`config.mk`:
```
export PLATFORM = asap7
export DESIGN_NAME = pwm_deadtime_gen
export DESIGN_NICKNAME = d
export VERILOG_FILES = /design/src/rtl/pwm_deadtime_gen.sv
export SDC_FILE = /design/constraint.sdc
export NUM_CORES = 1
export LEC_CHECK = 0
export BUFFER_PORTS_ARGS = -buffer_cell BUFx2_ASAP7_75t_R
export CORE_UTILIZATION = 57
export CORNER = BC
export CTS_BUF_LIST = BUFx4_ASAP7_75t_R BUFx8_ASAP7_75t_R BUFx16f_ASAP7_75t_R
export DETAILED_ROUTE_END_ITERATION = 7
export GPL_TIMING_DRIVEN = 0
export PLACE_DENSITY_LB_ADDON = 0.3
export SLEW_MARGIN = 20
export SYNTH_ARGS = -nofsm -noshare
export SYNTH_HDL_FRONTEND = slang
export SYNTH_SLANG_ARGS = --single-unit
```
`constraint.sdc`:
```
# times in ps, capacitances in fF
create_clock -name clk_20M -period 256 [get_ports clk_20M]
set_clock_uncertainty 5 [all_clocks]
set_input_delay 51.2 -clock clk_20M [delete_from_list [all_inputs] [get_ports clk_20M]]
set_output_delay 51.2 -clock clk_20M [all_outputs]
set_load 1 [all_outputs]
```
`src/rtl/pwm_deadtime_gen.sv`:
```
// One inverter leg: compares the triangle carrier against a shadowed duty value and
// drives a complementary high/low gate pair with programmable dead time, enable and fault trip.
module pwm_deadtime_gen #(
  parameter int unsigned DEAD_CYCLES    = 40,
  parameter bit          UPDATE_AT_PEAK = 1'b0
) (
  input  logic        clk_20M,
  input  logic        reset,
  input  logic [15:0] carrier,
  input  logic        carrier_dir,
  input  logic [15:0] duty_in,
  input  logic        duty_wr,
  input  logic        enable,
  input  logic        fault_in,
  input  logic        trip_clr,
  output logic        pwm_h,
  output logic        pwm_l,
  output logic        trip,
  output logic [15:0] cmp_active
);

  typedef enum logic [2:0] {
    S_OFF,
    S_DEAD_TO_H,
    S_DEAD_TO_L,
    S_H_ON,
    S_L_ON
  } state_t;

  localparam logic [15:0] DEAD_LOAD = 16'(DEAD_CYCLES);

  state_t      state, state_nxt;
  logic [15:0] cnt, cnt_nxt;
  logic [15:0] shadow;
  logic        dir_q;
  logic        raw_q;
  logic        load_evt;

  // A rising carrier_dir marks the peak; the valley is simply carrier == 0.
  assign load_evt = (carrier == 16'd0) || (UPDATE_AT_PEAK && carrier_dir && !dir_q);

  // NOTE: sequential state uses non-blocking assignments so every register samples
  // pre-edge values; that is what makes a same-cycle duty_wr and load event hand
  // the old shadow to cmp_active.
  always_ff @(posedge clk_20M or posedge reset) begin
    if (reset) begin
      shadow     <= '0;
      cmp_active <= '0;
      dir_q      <= 1'b0;
      raw_q      <= 1'b0;
      trip       <= 1'b0;
    end else begin
      if (duty_wr)  shadow     <= duty_in;
      if (load_evt) cmp_active <= shadow;
      dir_q <= carrier_dir;
      raw_q <= (carrier < cmp_active);
      if (fault_in)      trip <= 1'b1;
      else if (trip_clr) trip <= 1'b0;
    end
  end

  // Gates are registered from the next state so they move on the same edge as the FSM.
  always_ff @(posedge clk_20M or posedge reset) begin
    if (reset) begin
      state <= S_OFF;
      cnt   <= '0;
      pwm_h <= 1'b0;
      pwm_l <= 1'b0;
    end else begin
      state <= state_nxt;
      cnt   <= cnt_nxt;
      pwm_h <= (state_nxt == S_H_ON);
      pwm_l <= (state_nxt == S_L_ON);
    end
  end

  // NOTE: defaults first so every path assigns every output and no latch is inferred.
  always_comb begin
    state_nxt = state;
    cnt_nxt   = cnt;
    if (fault_in || !enable) begin
      state_nxt = S_OFF;
      cnt_nxt   = '0;
    end else begin
      case (state)
        S_OFF: begin
          if (!trip) begin
            state_nxt = raw_q ? S_DEAD_TO_H : S_DEAD_TO_L;
            cnt_nxt   = DEAD_LOAD;
          end
        end
        S_DEAD_TO_H: begin
          if (!raw_q) begin
            state_nxt = S_DEAD_TO_L;
            cnt_nxt   = DEAD_LOAD;
          end else begin
            cnt_nxt = cnt - 16'd1;
            if (cnt <= 16'd1) state_nxt = S_H_ON;
          end
        end
        S_DEAD_TO_L: begin
          if (raw_q) begin
            state_nxt = S_DEAD_TO_H;
            cnt_nxt   = DEAD_LOAD;
          end else begin
            cnt_nxt = cnt - 16'd1;
            if (cnt <= 16'd1) state_nxt = S_L_ON;
          end
        end
        S_H_ON: begin
          if (!raw_q) begin
            state_nxt = S_DEAD_TO_L;
            cnt_nxt   = DEAD_LOAD;
          end
        end
        S_L_ON: begin
          if (raw_q) begin
            state_nxt = S_DEAD_TO_H;
            cnt_nxt   = DEAD_LOAD;
          end
        end
        default: begin
          state_nxt = S_OFF;
          cnt_nxt   = '0;
        end
      endcase
    end
  end

endmodule

```
==> results of run 1 <==
==> sequential cells by signal, indices dropped and copies added, names as in the netlist <==
register,count
state,2
pwm_l,1
pwm_h,1
trip,1
cmp_active,16
cnt,16
raw_q,1
shadow,16
==> cells by family (layout without fill, tap and decap cells) <==
family / after synthesis / after routing
simple gates: 109 / 109
fa+ha+maj: 5 / 5
compound gates: 88 / 88
xor+xnor: 9 / 9
buf+inv: 46 / 111
flops: 54 / 54
other cells: 1 / 54
==> Yosys cell counts (all sizes together) (2+ instances only) <==
| cell | n |
|---|---|
| AND2 | 20 |
| AND3 | 12 |
| AND4 | 18 |
| AND5 | 3 |
| AO21 | 19 |
| AO22 | 2 |
| AOI21 | 25 |
| BUF | 15 |
| DFFASRHQN | 54 |
| INV | 31 |
| MAJ | 5 |
| NAND2 | 36 |
| NOR2 | 2 |
| OA21 | 26 |
| OA211 | 6 |
| OA222 | 2 |
| OA31 | 2 |
| OAI21 | 2 |
| OR2 | 4 |
| OR3 | 5 |
| OR4 | 5 |
| OR5 | 3 |
| XNOR2 | 6 |
| XOR2 | 3 |
==> cells in the final DEF (no fill, tap or decap), drive strengths merged, types with 4 or more instances in the layout <==
cell | synthesis | routed
AND2 | 20 | 20
AND3 | 12 | 12
AND4 | 18 | 18
AO21 | 19 | 19
AOI21 | 25 | 25
BUF | 15 | 78
DFFASRHQN | 54 | 54
INV | 31 | 33
MAJ | 5 | 5
NAND2 | 36 | 36
OA21 | 26 | 26
OA211 | 6 | 6
OR2 | 4 | 4
OR3 | 5 | 5
OR4 | 5 | 5
TIEHI | 1 | 54
XNOR2 | 6 | 6
==> stage by stage <==
| step | utilization [%] | total power, W | hold slack, ps |
|---|---|---|---|
| CTS | 71.6 | 0.000594 | 5.25 |
| global placement | 70.2 | 0.000434 | 34.0 |
| floorplan | - | 0.000408 | 33.4 |
| global route | 71.6 | 0.000612 | 4.42 |
| detailed placement | 70.6 | 0.000438 | 34.4 |
| finish | 71.6 | 0.000594 | 4.86 |
==> path summary, 6_finish.rpt <==
check	startpoint	end	slack, ps	depth (start not counted)
max reg2reg	cnt[4]	cnt[15]	45	5
min reg2reg	shadow[15]	cmp_active[15]	32	1
max in group asynchronous	reset	pwm_l	177	3
min in group asynchronous	reset	cnt[12]	14	2
max	cnt[4]	cnt[15]	45	5
min	trip_clr	trip	5	2
==> power by group through the flow <==
| stage | combinational, W | clock [W] | sequential (W) |
|---|---|---|---|
| after CTS | 0.000162 | 0.000164 | 0.000269 |
| after global routing | 0.000170 | 0.000171 | 0.000270 |
| final | 0.000162 | 0.000163 | 0.000269 |
| after floorplan | 0.000132 | 0 | 0.000276 |
| after global placement | 0.000157 | 0 | 0.000277 |
| after detailed placement | 0.000161 | 0 | 0.000277 |
==> layer usage <==
layer | part of all wire (%) | routed length, µm | track usage (%)
M2 | 35 | 288 | 20.2
M3 | 50 | 406 | 17.0
M4 | 11 | 91 | 2.73
M5 | 4.3 | 35 | 2.69
M6 | 0 | 0 | 0
M7 | 0 | 0 | 0
==> cell type report <==
cell class | count | area [µm²] | share of cell area [%]
buffer | 15 | 1.39 | 2.53
inverter | 31 | 1.39 | 2.53
multi-input combinational | 211 | 22.2 | 40.4
timing repair buffer | 57 | 4.40 | 8.03
tap | 64 | 1.87 | 3.41
clock buffer | 6 | 0.612 | 1.12
sequential | 54 | 20.5 | 37.4
tie | 54 | 2.36 | 4.31
clock inverter | 2 | 0.160 | 0.293
==> flow_summary.json, run 1 <==
{
  "outcome": "finished clean",
  "routed_via_density": 6.73,
  "place_area_um2": 54.0,
  "synth-xor-area-share_pct": 3.18,
  "wl_per_cell_um": 1.66,
  "port_buffers": 56,
  "critPathTopFamily": "simple AND/OR/NAND/NOR gates",
  "setup_ws_ps": 45.2,
  "rsz0062_at_grt": "no",
  "instances_no_fill": 494,
  "syn_avg_cell_area_um2": 0.146,
  "yosysUniqueCellTypes": 34,
  "crit_path_max_fanout": 6,
  "ant_nets": 0,
  "fin_crit_ps": 211,
  "cts_root_buffer": "BUFx4",
  "clk_path_buf_depth": 2,
  "cp_common_cell": "AND4x1",
  "cts_tree": "built",
  "relSlewSlack_pct": 77.9,
  "drc_errors": 0,
  "drv_cap": 0,
  "tightest_slew_ps": 70.8,
  "syn_inst": 312,
  "setup_viol_count_final": 0,
  "grt.total_usage_pct": 8.70,
  "grt_pass1_wl_um": 1410,
  "power_switching_w": 0.000202,
  "fin_area_um2": 54.8,
  "p_sw_share_pct": 34.0,
  "fmaxAchievable_mhz": 4740,
  "synth_top_area_share_pct": 45.1,
  "pwr-share-comb_pct": 27.3,
  "fin_crit_sh_pct": 82.3,
  "synth-adder-area-share_pct": 1.44,
  "drive_gt1_share_pct": 36.7,
  "final_max_slew_viol_count": 0,
  "grt_overflow": 0,
  "clk_latency_ps": 44,
  "synth_compound_area_share_pct": 21.8,
  "dpl.cell_count": 486,
  "ys_warn_count": 1,
  "nets": 468,
  "start_util_pct": 59.4,
  "die_area_um2": 119,
  "internal_power_w": 0.000392,
  "critPathRequiredTime_ps": 284,
  "crit_path_end_kind": "flip-flop",
  "worst_setup_path_start_kind": "flip-flop",
  "p_per_area_nw_per_um2": 10800,
  "cts_setup_buffers": 0,
  "dp_hpwl_um": 641,
  "first_pass_iters": 3,
  "slowest_delay_ps": 59,
  "hp-class": "primary input to flip-flop",
  "yosys.area_share.simple_pct": 22.4,
  "seqPwrFrac_pct": 45.3,
  "syn_area_um2": 45.4,
  "ys_seq_elements": 54,
  "core_um2": 76.5,
  "cts-hold-fix-buffers": 0,
  "timing.setup.tns_ps": 0,
  "async_reset_ff_share_pct": 100,
  "fillers": 403,
  "grt_pass1_vias": 3104,
  "cts_sinks": 54,
  "critPathBufInv": 0,
  "htreeDepth": 2,
  "clkPwrFrac_pct": 27.4,
  "synth-main-ff-cell": "DFFASRHQNx1",
  "yosys-top-cells-area": "DFFASRHQNx1, NAND2x1, AOI21x1, OA21x2, AND4x1",
  "path_cells": "AND4x1, AND4x1, AND4x1, AND3x1, OA21x2",
  "peakVddDrop_uv": 3050,
  "std_cell_rows": 32,
  "cpMaxStageDelayCell": "DFFASRHQNx1",
  "dp_slack_ps": 35.3,
  "globalplace.congestion": 0.529,
  "die_h_um": 10.9,
  "vias": 3326,
  "numCtsBuffers": 5,
  "first_iter_violations": 83,
  "cts.clk_slew.worst_paths_ps": 22,
  "yosysTopAreaCell": "DFFASRHQNx1",
  "hold_viol_final": 0,
  "drt_wl_total_um": 820,
  "antenna_cells": 0,
  "crit_arrival_ps": 238,
  "grt_max_degree": 36,
  "synth_comb_area_leader": "simple AND/OR/NAND/NOR gates",
  "crit_type": "flip-flop to flip-flop",
  "power.leakage_nw": 31.1,
  "seq_area_frac_synth_pct": 45.1,
  "cts_resized": 0,
  "ios": 58,
  "area_growth_syn_to_layout_pct": 20.6,
  "fp.dieW_um": 10.9
}
(Power assumes the default switching activity.)
==> run 2: changes to the inputs <==
ABC_AREA = 1   (was unset)
clock period = 218 ps   (was 256 ps; I/O delays follow)
==> run 2 against run 1 <==
Effect of this change:
- wire length fell by 9.0%
- die area rose by 2.5%
- flip-flop and latch count did not move
- non-clock buffer count fell by 6
- sequential share of layout area fell by 1.1 points
- total power rose by 4.4%
- critical endpoint is now cnt[6]
- largest power group unchanged
- highest routed layer unchanged
==> flow_summary.json, run 2 <==
{
  "cts_root_buffer": "BUFx4",
  "peakVddDrop_uv": 3920,
  "cts-hold-fix-buffers": 0,
  "final_max_slew_viol_count": 0,
  "cts_tree": "built",
  "yosys.cell_count.top_type": "DFFASRHQNx1",
  "cts_resized": 0,
  "rrSetupSlack_ps": 11,
  "rsz0062_at_grt": "no",
  "synth-main-ff-cell": "DFFASRHQNx1",
  "critPathTopFamily": "flip-flops",
  "internal_power_w": 0.000387,
  "cts.clk_slew.worst_paths_ps": 24,
  "clkPwrFrac_pct": 31.5,
  "syn_avg_cell_area_um2": 0.139,
  "async_reset_ff_share_pct": 100,
  "relSlewSlack_pct": 75.1,
  "min_path_cells": 2,
  "pwr-share-comb_pct": 26.0,
  "dp_hpwl_um": 624,
  "fp.dieW_um": 11.1,
  "power.leakage_nw": 29.2,
  "seqPwrFrac_pct": 42.6,
  "seq_area_frac_synth_pct": 43.7,
  "outcome": "finished clean",
  "globalplace.congestion": 0.536,
  "timing.rr.start": "raw_q",
  "path_cells": "INVx4, OR4x1, NAND2x2, OAI21x1, BUFx6f, OAI22x1",
  "slowest_delay_ps": 65,
  "synth-xor-area-share_pct": 5.48,
  "grt_max_degree": 33,
  "area_growth_syn_to_layout_pct": 20.7,
  "fin_crit_ps": 207,
  "yosys-top-cells-area": "DFFASRHQNx1, NAND2x1, NOR2x1, OA21x2, OAI21x1",
  "hold_viol_final": 0,
  "holdPathEnd": "shadow[8]",
  "die_h_um": 11.1,
  "cpMaxStageDelayCell": "DFFASRHQNx1",
  "grt_overflow": 0,
  "cts_setup_buffers": 0,
  "drive_gt1_share_pct": 30.8,
  "yosys.area_share.simple_pct": 22.9,
  "power_switching_w": 0.000233,
  "crit_path_max_fanout": 10,
  "worst_setup_path_start_kind": "flip-flop",
  "startpoint": "raw_q",
  "ys_seq_elements": 54,
  "p_sw_share_pct": 37.6,
  "top_regs": "cmp_active x16, cnt x16, shadow x16",
  "critPathRequiredTime_ps": 245,
  "cts_sinks": 54,
  "tightest_slew_ps": 79.6,
  "holdWs_ps": 1.99,
  "ios": 58,
  "hp-class": "primary input to flip-flop",
  "fin_crit_sh_pct": 94.8,
  "timing.setup.tns_ps": 0,
  "port_buffers": 56,
  "setup_viol_count_final": 0,
  "crit_path_end_kind": "flip-flop",
  "syn_area_um2": 46.8,
  "drv_cap": 0,
  "yosysTopAreaCell": "DFFASRHQNx1",
  "reg2reg_to": "cnt[6]",
  "wl_per_cell_um": 1.43,
  "synth_common_cells": "DFFASRHQNx1, INVx1, NAND2x1",
  "clk_latency_ps": 45,
  "p_per_area_nw_per_um2": 11000,
  "synth_comb_area_leader": "simple AND/OR/NAND/NOR gates",
  "start_util_pct": 58.3,
  "crit_type": "flip-flop to flip-flop",
  "synth_top_area_share_pct": 43.7,
  "fmaxAchievable_mhz": 4840,
  "grt_pass1_vias": 3093,
  "critPathBufInv": 2,
  "vias": 3093,
  "numCtsBuffers": 5,
  "core_um2": 80.4,
  "synth-adder-area-share_pct": 1.40,
  "nets": 492,
  "ant_nets": 0,
  "synth_compound_area_share_pct": 20.0,
  "first_iter_violations": 45,
  "grt.total_usage_pct": 8.06,
  "htreeDepth": 2,
  "hp-start": "duty_in[8]",
  "mostFrequentLayoutCell": "BUFx2",
  "clk_path_buf_depth": 2,
  "finalPower_w": 0.000620,
  "antenna_cells": 0,
  "syn_inst": 336,
  "yosysUniqueCellTypes": 30,
  "drt_wl_total_um": 746,
  "routed_via_density": 5.95,
  "mostFrequentLayoutCells": "BUFx2, DFFASRHQNx1, TIEHIx1",
  "reg2reg_depth": 6,
  "first_pass_iters": 2,
  "crit_arrival_ps": 233,
  "drc_errors": 0,
  "std_cell_rows": 33,
  "die_area_um2": 122,
  "ys_warn_count": 1,
  "grt_pass1_wl_um": 1310
}
[run 2: cell types whose count changed in the layout (fill, tap and decap cells not counted), moves of 8 or more]
cell,previous run,this run
NOR2x1,1,35
OAI21x1,2,19
AND4x1,18,2
INVx1,29,43
AOI21x1,25,12
AND2x2,20,9
OAI22x1,0,8
[run 2: worst max-delay path by stage]
stage / slack, ps / to / cells past startpoint
global route: 6 / cnt[6] / 6
global placement: 17 / cnt[9] / 6
CTS: 14 / cnt[9] / 6
detailed placement: 17 / cnt[9] / 6
finish: 11 / cnt[6] / 6
floorplan: 28 / cnt[6] / 6
[run 2: logic make-up (layout without fill, tap and decap cells)]
group / after synthesis / in the layout
AOI/OAI and AO/OA: 87 / 87
and+or+nand+nor: 115 / 115
DFF: 54 / 54
buffers and inverters: 58 / 123
xor gates and xnor gates: 16 / 16
other: 1 / 54
adders and majority gates: 5 / 5
[run 2: cell type report]
class | instances | area, µm²
buffer | 9 | 0.758
clock buffer | 5 | 0.510
clock inverter | 3 | 0.510
fill | 414 | 23.8
inverter | 49 | 2.27
multi-input combinational | 223 | 23.3
sequential | 54 | 20.5
tap | 66 | 1.92
tie | 54 | 2.36
timing repair buffer | 57 | 4.40
[run 2: power groups by stage]
stage / Sequential [W] / Combinational [W] / Clock [W]
after detailed placement: 0.000272 / 0.000161 / 0
after global placement: 0.000272 / 0.000156 / 0
after floorplan: 0.000271 / 0.000129 / 0
after global routing: 0.000265 / 0.000169 / 0.000209
final: 0.000264 / 0.000161 / 0.000195
after CTS: 0.000264 / 0.000161 / 0.000197
[run 2: per-layer routing]
layer	GRT usage, %	vias up	wire, µm
M1	-	1259	-
M2	16.0	1681	248
M3	17.6	117	400
M4	3.19	36	62
M5	2.42	0	34
M6	0	0	0
M7	0	-	0
[run 2: per-stage QoR]
step / setup WS (ps) / cells / cell area (µm²) / utilization, %
final: 11.4 / 520 / 56.5 / 70.3
after global routing: 5.94 / 520 / 56.5 / 70.3
after floorplan: 28.4 / 389 / 49.1 / -
after global placement: 16.6 / 511 / 55.2 / 68.6
after CTS: 13.7 / 520 / 56.5 / 70.3
after detailed placement: 17.4 / 512 / 55.5 / 69.1
